[src/rtl/display_pkg.sv]
// Shared types and constants for the 4-digit scan display controller.
// With LEADING_ZERO_BLANK_EN defined it also provides the leading-zero mask helper.
package display_pkg;

  localparam int N_DIGITS = 4;

  localparam logic [3:0] CODE_DASH  = 4'hA;
  localparam logic [3:0] CODE_BLANK = 4'hB;

  // Segment vector ordered {G,F,E,D,C,B,A}.
  typedef logic [6:0] seg_t;

  typedef enum logic {BLANK, ON} scan_state_t;

`ifdef LEADING_ZERO_BLANK_EN
  // Walk from the leftmost digit down to digit 1. A zero code without a decimal
  // point is suppressed. A blank code passes through unchanged. Anything else
  // ends the leading run. Digit 0 is never suppressed.
  function automatic logic [N_DIGITS-1:0] leadingZeroMask(
    input logic [4*N_DIGITS-1:0] value,
    input logic [N_DIGITS-1:0]   dpMask
  );
    logic [N_DIGITS-1:0] mask;
    logic                stillLeading;
    logic [3:0]          code;
    mask         = '0;
    stillLeading = 1'b1;
    for (int i = N_DIGITS - 1; i >= 1; i--) begin
      code = value[4*i +: 4];
      if (stillLeading && !dpMask[i]) begin
        if (code == 4'h0) begin
          mask[i] = 1'b1;
        end else if (code < CODE_BLANK) begin
          stillLeading = 1'b0;
        end
      end else begin
        stillLeading = 1'b0;
      end
    end
    return mask;
  endfunction
`endif

endpackage

[src/rtl/display_scan_ctrl_if.sv]
// Core-to-display bundle. The master side is the core, and the slave side is the scan controller.
interface display_scan_ctrl_if;
  import display_pkg::*;

  logic [4*N_DIGITS-1:0] Value;
  logic [N_DIGITS-1:0]   DpMask;
  logic                  Load;
  logic                  Pending;
  logic                  SegA, SegB, SegC, SegD, SegE, SegF, SegG;
  logic                  DP;
  logic [N_DIGITS-1:0]   nDigit;

  modport master (
    output Value, DpMask, Load,
    input  Pending, SegA, SegB, SegC, SegD, SegE, SegF, SegG, DP, nDigit
  );

  modport slave (
    input  Value, DpMask, Load,
    output Pending, SegA, SegB, SegC, SegD, SegE, SegF, SegG, DP, nDigit
  );
endinterface

[src/rtl/seg7_decode.sv]
// Nibble to 7-segment glyph: 0-9 are decimal digits, A is a dash, and B-F are blank.
module seg7_decode
  import display_pkg::*;
(
  input  logic [3:0] code,
  output seg_t       seg
);

  // Glyph lookup.
  always_comb begin
    // NOTE: default assigned first so no path leaves seg unassigned (no latch).
    seg = '0;
    case (code)
      4'h0:      seg = 7'h3F;
      4'h1:      seg = 7'h06;
      4'h2:      seg = 7'h5B;
      4'h3:      seg = 7'h4F;
      4'h4:      seg = 7'h66;
      4'h5:      seg = 7'h6D;
      4'h6:      seg = 7'h7D;
      4'h7:      seg = 7'h07;
      4'h8:      seg = 7'h7F;
      4'h9:      seg = 7'h6F;
      CODE_DASH: seg = 7'h40;
      default:   seg = '0;
    endcase
  end

endmodule

[src/rtl/display_scan_ctrl.sv]
// Time-multiplexed scan controller for the 4-digit 7-segment display.
// The controller double-buffers the display word, adds blank gaps between digit slots,
// and swaps in new data only at frame boundaries.
// Optional: LEADING_ZERO_BLANK_EN suppresses leading zeros, using a mask taken at transfer.
module display_scan_ctrl
  import display_pkg::*;
#(
  parameter int SCAN_DIV     = 32,
  parameter int BLANK_CYCLES = 2
) (
  input logic                Clock,
  input logic                nReset,
  display_scan_ctrl_if.slave bus
);

  localparam int                CNT_W      = (SCAN_DIV > 2) ? $clog2(SCAN_DIV) : 1;
  localparam logic [CNT_W-1:0]  SLOT_LAST  = CNT_W'(SCAN_DIV - 1);
  localparam logic [CNT_W-1:0]  BLANK_LAST = CNT_W'((BLANK_CYCLES > 0) ? BLANK_CYCLES - 1 : 0);
  localparam int                DIG_W      = $clog2(N_DIGITS);
  localparam logic [DIG_W-1:0]  DIGIT_LAST = DIG_W'(N_DIGITS - 1);
  localparam int                VAL_W      = 4 * N_DIGITS;

  scan_state_t         state, stateNext;
  logic [CNT_W-1:0]    slotCnt, slotCntNext;
  logic [DIG_W-1:0]    digit, digitNext;
  logic                slotEnd, frameEnd;

  logic [VAL_W-1:0]    pendValue, activeValue, xferValue;
  logic [N_DIGITS-1:0] pendDp, activeDp, xferDp;
  logic                pendingQ, doXfer;

  logic [3:0]          digitCode;
  seg_t                digitSeg;
  logic                digitDp, digitLit;

  seg_t                segQ;
  logic                dpQ;
  logic [N_DIGITS-1:0] nDigitQ;

  assign slotEnd  = (slotCnt == SLOT_LAST);
  assign frameEnd = slotEnd && (digit == DIGIT_LAST);

  // Scan position: the state, the slot counter and the digit index.
  always_ff @(posedge Clock or negedge nReset) begin
    if (!nReset) begin
      state   <= BLANK;
      slotCnt <= '0;
      digit   <= '0;
    end else begin
      // NOTE: non-blocking so every register samples pre-edge values together.
      state   <= stateNext;
      slotCnt <= slotCntNext;
      digit   <= digitNext;
    end
  end

  // Slot counter wrap, digit advance and BLANK/ON sequencing.
  always_comb begin
    stateNext   = state;
    slotCntNext = slotEnd ? '0 : slotCnt + 1'b1;
    digitNext   = slotEnd ? digit + 1'b1 : digit;
    case (state)
      BLANK:   if (BLANK_CYCLES == 0 || slotCnt == BLANK_LAST) stateNext = ON;
      ON:      if (slotEnd && BLANK_CYCLES != 0) stateNext = BLANK;
      default: stateNext = BLANK;
    endcase
  end

  // A Load on the boundary cycle bypasses the pending buffer and wins.
  assign doXfer    = frameEnd && (bus.Load || pendingQ);
  assign xferValue = bus.Load ? bus.Value  : pendValue;
  assign xferDp    = bus.Load ? bus.DpMask : pendDp;

  // Pending/active double buffer and the Pending flag.
  always_ff @(posedge Clock or negedge nReset) begin
    if (!nReset) begin
      pendValue   <= '0;
      pendDp      <= '0;
      // NOTE: buffers are plain flops, so they reset to a dark display, not to X.
      activeValue <= {N_DIGITS{CODE_BLANK}};
      activeDp    <= '0;
      pendingQ    <= 1'b0;
    end else begin
      if (bus.Load) begin
        pendValue <= bus.Value;
        pendDp    <= bus.DpMask;
      end
      if (doXfer) begin
        activeValue <= xferValue;
        activeDp    <= xferDp;
      end
      pendingQ <= !frameEnd && (bus.Load || pendingQ);
    end
  end

`ifdef LEADING_ZERO_BLANK_EN
  logic [N_DIGITS-1:0] suppressMask;

  // Leading-zero mask, captured together with the data it describes.
  always_ff @(posedge Clock or negedge nReset) begin
    if (!nReset) begin
      suppressMask <= '0;
    end else if (doXfer) begin
      suppressMask <= leadingZeroMask(xferValue, xferDp);
    end
  end

  assign digitCode = suppressMask[digit] ? CODE_BLANK : activeValue[{digit, 2'b00} +: 4];
`else
  assign digitCode = activeValue[{digit, 2'b00} +: 4];
`endif

  assign digitDp  = activeDp[digit];
  assign digitLit = (digitSeg != '0) || digitDp;

  seg7_decode uDecode (
    .code (digitCode),
    .seg  (digitSeg)
  );

  // Registered pad drives. A digit with nothing to light keeps its enable off.
  always_ff @(posedge Clock or negedge nReset) begin
    if (!nReset) begin
      segQ    <= '0;
      dpQ     <= 1'b0;
      nDigitQ <= '1;
    end else if (state == ON && digitLit) begin
      segQ    <= digitSeg;
      dpQ     <= digitDp;
      nDigitQ <= ~(N_DIGITS'(1) << digit);
    end else begin
      segQ    <= '0;
      dpQ     <= 1'b0;
      nDigitQ <= '1;
    end
  end

  assign bus.Pending = pendingQ;
  assign bus.SegA    = segQ[0];
  assign bus.SegB    = segQ[1];
  assign bus.SegC    = segQ[2];
  assign bus.SegD    = segQ[3];
  assign bus.SegE    = segQ[4];
  assign bus.SegF    = segQ[5];
  assign bus.SegG    = segQ[6];
  assign bus.DP      = dpQ;
  assign bus.nDigit  = nDigitQ;

endmodule

[src/flat_wrapper.sv]
// flat-port wrapper written by rule: the top's interface ports become plain ports
module display_scan_ctrl_flat import display_pkg::*;
#(
  parameter int SCAN_DIV     = 32,
  parameter int BLANK_CYCLES = 2
)
  (Clock, nReset, bus_Value, bus_DpMask, bus_Load, bus_Pending, bus_SegA, bus_SegB, bus_SegC, bus_SegD, bus_SegE, bus_SegF, bus_SegG, bus_DP, bus_nDigit);
  display_scan_ctrl_if bus_i ();
  input logic Clock;
  input logic nReset;
  input wire logic [$bits(bus_i.Value)-1:0] bus_Value;
  input wire logic [$bits(bus_i.DpMask)-1:0] bus_DpMask;
  input wire logic [$bits(bus_i.Load)-1:0] bus_Load;
  output wire logic [$bits(bus_i.Pending)-1:0] bus_Pending;
  output wire logic [$bits(bus_i.SegA)-1:0] bus_SegA;
  output wire logic [$bits(bus_i.SegB)-1:0] bus_SegB;
  output wire logic [$bits(bus_i.SegC)-1:0] bus_SegC;
  output wire logic [$bits(bus_i.SegD)-1:0] bus_SegD;
  output wire logic [$bits(bus_i.SegE)-1:0] bus_SegE;
  output wire logic [$bits(bus_i.SegF)-1:0] bus_SegF;
  output wire logic [$bits(bus_i.SegG)-1:0] bus_SegG;
  output wire logic [$bits(bus_i.DP)-1:0] bus_DP;
  output wire logic [$bits(bus_i.nDigit)-1:0] bus_nDigit;
  assign bus_i.Value = bus_Value;
  assign bus_i.DpMask = bus_DpMask;
  assign bus_i.Load = bus_Load;
  assign bus_Pending = bus_i.Pending;
  assign bus_SegA = bus_i.SegA;
  assign bus_SegB = bus_i.SegB;
  assign bus_SegC = bus_i.SegC;
  assign bus_SegD = bus_i.SegD;
  assign bus_SegE = bus_i.SegE;
  assign bus_SegF = bus_i.SegF;
  assign bus_SegG = bus_i.SegG;
  assign bus_DP = bus_i.DP;
  assign bus_nDigit = bus_i.nDigit;
  display_scan_ctrl #(.SCAN_DIV(SCAN_DIV), .BLANK_CYCLES(BLANK_CYCLES)) u_core (.Clock(Clock), .nReset(nReset), .bus(bus_i));
endmodule
[config.mk]
export PLATFORM = asap7
export DESIGN_NAME = display_scan_ctrl_flat
export DESIGN_NICKNAME = d
export VERILOG_FILES = /design/src/rtl/display_pkg.sv /design/src/rtl/display_scan_ctrl_if.sv /design/src/rtl/seg7_decode.sv /design/src/rtl/display_scan_ctrl.sv /design/src/flat_wrapper.sv
export SDC_FILE = /design/constraint.sdc
export NUM_CORES = 1
export LEC_CHECK = 0
export BUFFER_PORTS_ARGS = -buffer_cell BUFx3_ASAP7_75t_R
export CORE_ASPECT_RATIO = 1.5
export CORE_MARGIN = 0.5
export CORE_UTILIZATION = 55
export CORNER = BC
export CTS_CLUSTER_SIZE = 12
export DETAILED_ROUTE_END_ITERATION = 7
export PLACE_DENSITY = 0.77
export SLEW_MARGIN = 30
export SYNTH_ARGS = -nofsm -noshare
export SYNTH_HDL_FRONTEND = slang
export SYNTH_HIERARCHICAL = 1
export SYNTH_MINIMUM_KEEP_SIZE = 0
export SYNTH_SLANG_ARGS = --single-unit
[constraint.sdc]
# times in ps, capacitances in fF
create_clock -name Clock -period 610 [get_ports Clock]
set_input_delay 61 -clock Clock [delete_from_list [all_inputs] [get_ports Clock]]
set_output_delay 61 -clock Clock [all_outputs]
set_load 3 [all_outputs]
**Word level (Yosys, flattened, before mapping)**

Memories as Yosys holds them, arrays and structs flattened.
Cells that the tools add are included.

- Input bits: 23
- Latch bits: 0
- Memories: 1
- Memory bits (read-only): 112
- Register bits after elaboration: 61
- Memory bits (writable): 0
- Output and inout bits: 13
- Word-level logic and storage cells: 41

Memories:

| name | words | width | rd ports | clocked after Yosys merged registers in | write ports | line | RTL |
|---|---|---|---|---|---|---|---|
| (no name shown) | 16 | 7 | 1 | 0 | 0 | seg7_decode.sv:13 | `case (code)` |

- Bitwise operators: 2
- Add/subtract/negate cells: 2
- $lt $le $gt $ge: 1
- Multipliers: 0
- Eq/ne operators: 3
- Multiplexer cells: 11
- Divide/modulo/power cells: 0
- Reduce and logical (&&, ||, !) cells: 8
- Shift operators: 2

Operators by type and width:

| kind | count |
|---|---|
| $mux W16 | 1 |
| $shiftx A16 B5 Y4 | 1 |
| $mux W4 | 2 |
| $mux W7 | 1 |
| $reduce_bool A7 Y1 | 1 |
| $add A5 B1 Y5 const B | 1 |
| $eq A5 B1 Y1 const B | 1 |
| $eq A5 B5 Y1 const B | 1 |
| $mux W5 | 1 |
| $logic_and A1 B1 Y1 | 4 |
| $mux W1 | 4 |
| $not A4 Y4 | 1 |
| $shl A1 B2 Y4 const A | 1 |
| $lt A2 B3 Y1 const B | 1 |
| $add A2 B1 Y2 const B | 1 |
| $bmux W1 S2 | 1 |
| $eq A2 B2 Y1 const B | 1 |
| $logic_or A1 B1 Y1 | 2 |
| $pmux W1 S2 | 1 |
| $logic_not A1 Y1 | 1 |
| $not A1 Y1 | 1 |

**Logic depth before layout (Yosys ltp)**

Gate-level depths: netlist of run 1.
An unclocked memory read counts as a cell.

- Depth after elaboration: 6
- Gate-level depth with buffers: 13
- Gate-level depth less buffers: 10

**Modules after synthesis**

The synthesis of run 1 kept the hierarchy.

Modules (own cells, without submodules):

| module | seq. area each (sq um) | area each (sq um) | cells an instance | instances |
|---|---|---|---|---|
| display_scan_ctrl | 23.124 | 39.016 | 234 | 1 |
| seg7_decode | 0.000 | 2.785 | 26 | 1 |

**Worst setup path before layout of run 1**

Ideal clock, no wire load.

- Path kind: register to register
- Start: register u_core.digit[0]
- End: register u_core.nDigitQ[0] (netlist: u_core/bus.nDigit[0])
- Path buffers: 3
- Arrival time: 293.4 ps
- Required time: 595.3 ps
- Clock period less this slack: 308.1 ps
- Stages on the path, launching flop included: 13
- Setup time: 14.7 ps
- Slack: 301.9 ps
- Path through: DFFASRHQNx1 -> BUFx2 -> BUFx2 -> NAND2x1 -> OA211x2 -> AO21x1 -> BUFx3 -> OR4x1 -> OA211x2 -> OR4x1 -> OA21x2 -> AOI211x1 -> OR3x1

- Cells in the longest elaborated chain, start to end: 6
- Elaborated cells on any way between the ends: 10
- Classes of those cells: 2 x shift; 3 x mux; 1 x bitwise; 3 x reduce/logical; 1 x memory

Ends and longest elaborated chain:

| item | line | RTL |
|---|---|---|
| start, declared | display_scan_ctrl.sv:25 | `logic [DIG_W-1:0] digit, digitNext;` |
| start signal, assigned | display_scan_ctrl.sv:53 | `digit <= digitNext;` |
| $shiftx A16 B5 Y4 | display_scan_ctrl.sv:110 | `assign digitCode = activeValue[{digit, 2'b00} +: 4];` |
| via u_core.digitCode[1] | display_scan_ctrl.sv:32 | `logic [3:0] digitCode;` |
| $mem_v2 Z16 W7 | n/a |  |
| via u_core.digitSeg[3] | display_scan_ctrl.sv:33 | `seg_t digitSeg;` |
| $reduce_bool A7 Y1 | display_scan_ctrl.sv:114 | `assign digitLit = (digitSeg != '0) \|\| digitDp;` |
| $logic_or A1 B1 Y1 | display_scan_ctrl.sv:114 |  |
| $logic_and A1 B1 Y1 | display_scan_ctrl.sv:127 | `end else if (state == ON && digitLit) begin` |
| $mux W4 | display_scan_ctrl.sv:127 |  |
| end signal, assigned | display_scan_ctrl.sv:130 | `nDigitQ <= ~(N_DIGITS'(1) << digit);` |
| end, declared | display_scan_ctrl.sv:38 | `logic [N_DIGITS-1:0] nDigitQ;` |

The timed path passes the listed nets, and every way through them passes these cells. The select of a mux whose other input is x is not followed.
A chain may end at the register's enable or synchronous reset.

**Worst setup path in the final report of run 1**

- Start: register u_core.digit[0]
- End: register u_core.nDigitQ[1] (netlist: u_core/bus.nDigit[1])

Same word-level chain as after synthesis.

==> flow_summary.ini, run 1 <==
[sta]
report.final.slew_viol_count = 0
worstMarginPinSlew_ps = 155.0
fin_hold_ws_ps = 27.59
setup_viol = 0
fin_crit_ps = 338.8
rsz0062_at_grt = no
finalHoldViolations = 0
fin_ws_ps = 271.2
max-slew-margin-rel = 0.5157
skew_ps = 3.630
min_period_over_period = 0.5554
fmax_mhz = 2951
final.setup.tns_ps = 0

[clock_tree]
cts_setup_buffers = 0
cts_max_level = 3
cts_root_buf = BUFx2
clkLatencyLatePin_ps = 45
clock_path_buffers = 2
cts_buffers = 9
cts_sinks = 61
cts_tree = built
hold_buffers = 0
cts_resized = 0
clkTransAtPathRegs_ps = 22

[synthesis]
netlist_top_cells_area = DFFASRHQNx1, OA21x2, NAND2x1, INVx1, AND2x2
synth_cell_types = 32
avgSynthCellArea_um2 = 0.1608
ys_top_cells_by_count = DFFASRHQNx1, OA21x2, NAND2x1, INVx1, AND2x2
synth_most_common_cell = DFFASRHQNx1
yosys_warnings = 34
ys.flop_type = DFFASRHQNx1
yosysTopAreaCell = DFFASRHQNx1
synth_top_area_frac = 0.5532
synth_seq_cells = 61
syn_inst = 260
seq_area_frac_synth = 0.5532
netlist_area_um2 = 41.80
async_reset_ff_frac = 1.000

[pwr]
power.share.switching = 0.2606
power_frac_seq = 0.442
p_comb_frac = 0.142
p_int_mw = 0.2280
powerDensity_nw_per_um2 = 6131
ir_drop_v = 0.001525
leakage_nw = 24.94
p_clk_frac = 0.416
switching_power_mw = 0.08038

[cells_and_area]
area_growth_pct = 20.33
fin_nets = 375
n_antenna_cell = 0
drive_gt1_frac = 0.3613

[die]
num_rows = 39
die_w_um = 8.118
initial_core_util = 0.5612
core-area_um2 = 74.49
die-area_um2 = 94.79
die_height_um = 11.68
ios = 36

[setup_path]
cpMaxStageDelayCell = DFFASRHQNx1
max_stage_delay_ps = 92
critPathArrivalTime_ps = 369
end_kind = register
cp_top_family = compound AO/OA/AOI/OAI gates
startpoint_type = register
cp.required_ps = 640
cp_num_buf_inv = 2
worstPathCellList = INVx2 -> OAI21x1 -> AO21x1 -> INVx5 -> OR4x1 -> OA211x2 -> OR4x1 -> OA21x2 -> AOI211x1 -> OR3x1
path_max_fanout = 21
timing.critical_path.mode_cell = OR4x1
crit_type = reg2reg

[place]
io_buffers = 35
hpwl_um = 425
pre_cts_slack_ps = 277.9
gp_congestion = 0.4964

[grt]
grt_usage = 0.08557
grt_pass1_wl_mm = 1.022
gr-total-overflow = 0
grt_pass1_vias = 2483
grt_max_degree = 62

[worst_hold_path]
holdCritPathClass = in2reg

[route]
drc = 0
wire_per_inst_um = 1.326
totalWireLength_um = 577
drt_iter0_markers = 23
vias = 2501
drtAntennaViolNets = 0
vias_per_cell = 5.749
first_pass_iters = 2

[run_status]
status = completed

[job]
max_cap_violations = 0
==> sequential cells by signal, indices dropped and copies added (netlist names), 2 cells and up <==
register / count
u_core/pendDp: 4
u_core/segQ: 7
u_core/activeValue: 16
u_core/activeDp: 4
u_core/bus.nDigit: 4
u_core/digit: 2
u_core/pendValue: 16
u_core/slotCnt: 5
==> kinds of logic (layout without fill, tap and decap cells) <==
family,Yosys count,count (layout),synth area share
flip-flops,61,61,0.5532
buffers and inverters,42,79,0.06592
XOR/XNOR,5,5,0.01918
other,1,61,0.001046
AND/OR/NAND/NOR,75,75,0.1601
AO/OA/AOI/OAI,76,76,0.2006
==> worst register-to-register path: stages, from the launching register on <==
cell	delay [ps]
DFFASRHQNx1	92
INVx2	35
OAI21x1	14
AO21x1	38
INVx5	10
OR4x1	28
OA211x2	28
OR4x1	23
OA21x2	20
AOI211x1	19
OR3x1	17
==> per-stage QoR <==
step / utilization / area (um^2) / cells / power, mW
after global routing: 0.6753 / 50.30 / 435 / 0.3169
after floorplan: - / 44.43 / 320 / 0.1725
after global placement: 0.6491 / 48.35 / 419 / 0.1830
after detailed placement: 0.6491 / 48.35 / 419 / 0.1838
after CTS: 0.6753 / 50.30 / 435 / 0.3097
final: 0.6753 / 50.30 / 435 / 0.3084
==> power groups by stage <==
stage	logic [mW]	registers [mW]	clock network, mW
floorplan	0.0332	0.139	0
global placement	0.0430	0.140	0
detailed placement	0.0436	0.140	0
CTS	0.0436	0.136	0.130
global route	0.0459	0.137	0.134
finish	0.0437	0.136	0.128
==> layout by cell type, fill, tap and decap left out, types with 2 or more instances in the layout <==
cell / n
NAND2x1: 43
OAI21x1: 6
TIEHIx1: 61
BUFx8: 3
OR2x2: 4
OAI22x1: 2
AO21x1: 8
NOR2x1: 3
BUFx12: 3
AOI211x1: 2
INVx1: 25
DFFASRHQNx1: 61
BUFx3: 36
XOR2x2: 4
OR3x1: 9
OA21x2: 47
AND2x2: 10
OR4x1: 2
AOI21x1: 2
BUFx2: 9
OA211x2: 5
==> routing by layer <==
metal,track usage,routed length (um),vias up
M1,-,-,971
M2,0.1679,209,1415
M3,0.1830,320,88
M4,0.02093,25,27
M5,0.04897,22,0
M6,0,0,0
M7,0,0,-
==> area by class of cell <==
| cell class | count | area, um^2 |
|---|---|---|
| clock buffers | 15 | 1.881 |
| flip-flops and latches | 61 | 23.12 |
| well taps | 78 | 2.274 |
| repair buffers | 36 | 3.149 |
| inverters | 27 | 1.254 |
| fillers | 377 | 24.19 |
| tie cells | 61 | 2.668 |
| multi-input cells | 156 | 15.88 |
| clock inverters | 1 | 0.07290 |
==> path summary, 6_finish.rpt <==
check                                 start                    end  slack (ps)  depth (start not counted)
max                         u_core/digit[0]   u_core/bus.nDigit[1]         271                         10
min                            bus_Value[5]    u_core/pendValue[5]          28                          2
max reg2reg                 u_core/digit[0]   u_core/bus.nDigit[1]         271                         10
min reg2reg                u_core/pendDp[2]       u_core/pendDp[2]          45                          2
max in group asynchronous            nReset  u_core/activeValue[0]         506                          1
min in group asynchronous            nReset         u_core/segQ[5]          38                          1
Power figures use the tool's default switching activity.
==> inputs of run 2 (changes only) <==
==> constraint.sdc (replaced) <==
# times in ps, capacitances in fF
create_clock -name Clock -period 333 [get_ports Clock]
set_input_delay 33.3 -clock Clock [delete_from_list [all_inputs] [get_ports Clock]]
set_output_delay 33.3 -clock Clock [all_outputs]
set_load 3 [all_outputs]
==> run 2 against run 1 <==
Non-clock buffer count is 24 higher. Sequential power is 84% higher. Wire length grew 1.2%. Flip-flop and latch count did not move. Critical path depth up 1. Global-route usage is 0.062 points lower. Final area is 3.6% higher. Via count grew 3.7%. Clock skew increased by 0.43 ps. Clock power grew 83%. Register-to-register slack lost 240 ps.
==> flow_summary.ini, run 2 (synthesized netlist as in run 1, its figures left out) <==
[grt]
m2_usage = 0.1674
grt_max_degree = 62
grt_pass1_vias = 2494
grt_usage = 0.08495
grt_pass1_wl_mm = 1.031
grt_use_m4 = 0.03184
gr-total-overflow = 0
grt_busiest_layer = M3
use_m3 = 0.1837

[clock_tree]
clkLatencyLatePin_ps = 45
hold_buffers = 20
cts_tree = built
cts_setup_buffers = 0
clock_path_buffers = 2
cts_max_level = 3
cts_sinks = 61
cts_root_buf = BUFx2
clkTransAtPathRegs_ps = 23
cts_buffers = 9
cts_resized = 0

[cells_and_area]
multiInputGateArea_um2 = 15.88
n_antenna_cell = 0
regArea_um2 = 23.12
nFillCells = 395
fin_nets = 399
stdcell_area_um2 = 52.09
reg_top3 = u_core/activeValue (16), u_core/pendValue (16), u_core/segQ (7)
drive_gt1_frac = 0.4016
area_growth_pct = 24.62
layout_common_cells = DFFASRHQNx1, TIEHIx1, OA21x2

[setup_path]
critPathArrivalTime_ps = 336
max_stage_delay_ps = 46
end_kind = register
reg2reg_slack_ps = 28
worstPathCellList = BUFx3 -> INVx2 -> OAI21x1 -> AO21x1 -> INVx5 -> OR4x1 -> OA211x2 -> OR4x1 -> OA21x2 -> AOI211x1 -> OR3x1
timing.critical_path.mode_cell = OR4x1
cp_top_family = compound AO/OA/AOI/OAI gates
cp.required_ps = 363
crit_type = reg2reg
path_max_fanout = 16
cpMaxStageDelayCell = DFFASRHQNx1
cp_num_buf_inv = 3
startpoint_type = register

[worst_hold_path]
holdCritPathClass = in2async

[route]
wire_per_inst_um = 1.272
first_pass_iters = 3
drc = 0
vias = 2594
totalWireLength_um = 584
drt-m2-wl_um = 204
route.m4.wl_um = 38
drt_iter0_markers = 53
drtAntennaViolNets = 0
vias_per_cell = 5.651
wl_m3_um = 323

[place]
hpwl_um = 423.2
io_buffers = 35
gp_congestion = 0.4961
place_area_um2 = 48.61

[die]
die_w_um = 8.118
num_rows = 39
die-area_um2 = 94.79
core-area_um2 = 74.49
initial_core_util = 0.5612
die_height_um = 11.68
ios = 36

[sta]
rsz0062_at_grt = no
min_period_over_period = 0.9169
report.final.slew_viol_count = 0
fmax_mhz = 3275
fin_crit_ps = 305.3
skew_ps = 4.057
final.setup.tns_ps = 0
worstMarginPinSlew_ps = 164.1
setup_viol = 0
finalHoldViolations = 0
max-slew-margin-rel = 0.4872

[pwr]
leakage_nw = 26.21
power_mw = 0.5697
powerDensity_nw_per_um2 = 10940
ir_drop_v = 0.002880

[job]
max_cap_violations = 0

[run_status]
status = completed
[run 2: cell types whose count changed in the layout (fill, tap and decap cells not counted), sizes merged]
cell	delta
BUF	+24
[run 2: final timing paths]
kind	startpoint	end	cells after the start
max in group asynchronous	nReset	u_core/activeValue[1]	1
max reg2reg	u_core/digit[0]	u_core/bus.nDigit[0]	11
min reg2reg	u_core/pendDp[2]	u_core/pendDp[2]	2
min	nReset	u_core/pendValue[7]	1
max	u_core/digit[0]	u_core/bus.nDigit[0]	11
min in group Clock	bus_DpMask[1]	u_core/pendDp[1]	3
[run 2: per-layer routing]
metal,part of all wire,vias up
M6,0,0
M3,0.55,107
M5,0.031,0
M7,0,-
M1,-,1019
M2,0.35,1444
M4,0.065,24
[run 2: area by class of cell]
type,count,area share
clock buffer,15,0.03610
clock inverter,1,0.001399
inverter,27,0.02407
multi-input combinational,156,0.3048
sequential,61,0.4439
tap,78,0.04366
tie,61,0.05122
timing repair buffer,60,0.09488
[run 2: where the power goes]
group / switching, mW / total [mW] / internal [mW] / leakage, nW
logic: 0.0426 / 0.0855 / 0.0429 / 17.2
clock network: 0.0966 / 0.234 / 0.138 / 1.58
registers: 0.00883 / 0.250 / 0.241 / 7.41
total: 0.148 / 0.570 / 0.422 / 26.2
[run 2: worst register-to-register path: stages, from the launching register on]
cell and delay (ps):
DFFASRHQNx1 46, BUFx3 26, INVx2 25, OAI21x1 12, AO21x1 37, INVx5 11
OR4x1 28, OA211x2 28, OR4x1 23, OA21x2 20, AOI211x1 19, OR3x1 17
[run 2: per-stage QoR]
step           instances    util  worst slack (ps)  hold WS (ps)
4_1_cts              458  0.6984             30.63         1.117
3_5_place_dp         422  0.6526             36.43         44.62
6_report             459  0.6994             27.68         6.883
2_1_floorplan        320       -             24.87         7.508
5_1_grt              459  0.6994             18.12         8.496
3_3_place_gp         422  0.6526             39.94         44.41
==> inputs of run 3 (changes only) <==
--- a/config.mk
+++ b/config.mk
@@ -7,7 +7,7 @@
 export LEC_CHECK = 0
 export BUFFER_PORTS_ARGS = -buffer_cell BUFx3_ASAP7_75t_R
 export CORE_ASPECT_RATIO = 1.5
-export CORE_MARGIN = 0.5
+export CORE_MARGIN = 2
 export CORE_UTILIZATION = 55
 export CORNER = BC
 export CTS_CLUSTER_SIZE = 12
==> run 3 against run 2 <==
Hold slack better by 2.5 ps. Via count increased by 0.35%. Clock skew hardly changed. Clock power decreased by 24%. Total power down 9.7%. Maximum frequency rose by 1.2%. Sequential power is essentially flat. First-iteration DRC count is 47% higher. Non-clock buffer count grew 1.
==> flow_summary.ini, run 3 (synthesized netlist as in run 1, its figures left out) <==
[place]
gp_congestion = 0.5301
pre_cts_slack_ps = 38.46
place_area_um2 = 48.64
io_buffers = 35
hpwl_um = 483.7

[cells_and_area]
stdcell_area_um2 = 51.60
reg_top3 = u_core/activeValue (16), u_core/pendValue (16), u_core/segQ (7)
drive_gt1_frac = 0.4031
area_growth_pct = 23.44
fin_nets = 400
fin_util = 0.7164
layout_common_cells = DFFASRHQNx1, TIEHIx1, OA21x2
n_antenna_cell = 0

[clock_tree]
cts_setup_buffers = 0
clock_path_buffers = 2
clkLatencyLatePin_ps = 45
clkTransAtPathRegs_ps = 23
cts_max_level = 3
hold_buffers = 20
cts_root_buf = BUFx2
cts_buffers = 9
cts_tree = built
cts_resized = 0
cts_sinks = 61

[sta]
skew_ps = 4.076
min_period_over_period = 0.9060
fin_ws_ps = 31.29
fmax_mhz = 3314
fin_crit_ps = 301.7
worstMarginPinSlew_ps = 159.1
finalHoldViolations = 0
max-slew-margin-rel = 0.5029
setup_viol = 0
final.setup.tns_ps = 0
rsz0062_at_grt = no
fin_hold_ws_ps = 9.358
report.final.slew_viol_count = 0

[grt]
grt_pass1_wl_mm = 1.103
grt_pass1_vias = 2493
grt_max_degree = 62
grt_usage = 0.05151
gr-total-overflow = 0

[route]
vias_per_cell = 5.683
drt_iter0_markers = 78
drc = 0
totalWireLength_um = 640
drtAntennaViolNets = 0
wire_per_inst_um = 1.397
first_pass_iters = 2
vias = 2603

[pwr]
ir_drop_v = 0.002734
leakage_nw = 25.73
powerDensity_nw_per_um2 = 9974

[worst_hold_path]
holdCritPathClass = in2async

[setup_path]
startpoint_type = register
critPathArrivalTime_ps = 333
path_max_fanout = 16
cp.required_ps = 364
crit_type = reg2reg
end_kind = register

[die]
core-area_um2 = 72.03
die_w_um = 11.12
die_height_um = 14.68
die-area_um2 = 163.2
num_rows = 38
ios = 36
initial_core_util = 0.5804

[run_status]
status = completed

[job]
max_cap_violations = 0
-- run 3: final cells by class --
cell class              count  area, um^2
well taps                  76       2.216
clock inverters             3      0.2187
flip-flops and latches     61       23.12
clock buffers              13       1.210
repair buffers             61       5.030
fillers                   376       20.43
inverters                  27       1.254
tie cells                  61       2.668
multi-input cells         156       15.88
-- run 3: metrics by stage --
step / total power, mW / cells
floorplan: 0.3160 / 320
global placement: 0.3362 / 421
detailed placement: 0.3372 / 421
global route: 0.5317 / 458
CTS: 0.5170 / 457
finish: 0.5147 / 458
-- run 3: per-layer routing --
metal | track usage | vias to the layer above | wire length (um)
M7 | 0 | - | 0
M1 | - | 1021 | -
M5 | 0.02334 | 0 | 26
M3 | 0.1049 | 86 | 337
M6 | 0 | 0 | 0
M4 | 0.02587 | 26 | 45
M2 | 0.09844 | 1470 | 230
-- run 3: report_power, final --
part           switching [mW]  leakage, nW  total, mW  internal, mW
registers             0.00879         7.41      0.250         0.241
clock network          0.0976         1.01      0.179        0.0814
logic                  0.0426         17.3     0.0858        0.0432
total                   0.149         25.7      0.515         0.366
-- run 3: final timing paths --
| check | start | endpoint | slack, ps | cells after the start |
|---|---|---|---|---|
| worst max-delay path | u_core/digit[0] | u_core/bus.nDigit[0] | 31 | 11 |
| worst min-delay path | nReset | u_core/pendValue[7] | 9 | 1 |
| worst max register to register | u_core/digit[0] | u_core/bus.nDigit[0] | 31 | 11 |
| worst min register to register | u_core/pendDp[3] | u_core/pendDp[3] | 45 | 2 |
| max in group asynchronous | nReset | u_core/activeValue[1] | 253 | 1 |
| min in group Clock | bus_DpMask[1] | u_core/pendDp[1] | 12 | 3 |
-- run 3: critical path, stage by stage, from the launching register on --
cell	delay, ps
DFFASRHQNx1	46
BUFx3	26
INVx2	19
OAI21x1	12
AO21x1	37
INVx5	9
OR4x1	28
OA211x2	28
OR4x1	23
OA21x2	20
AOI211x1	19
OR3x1	17
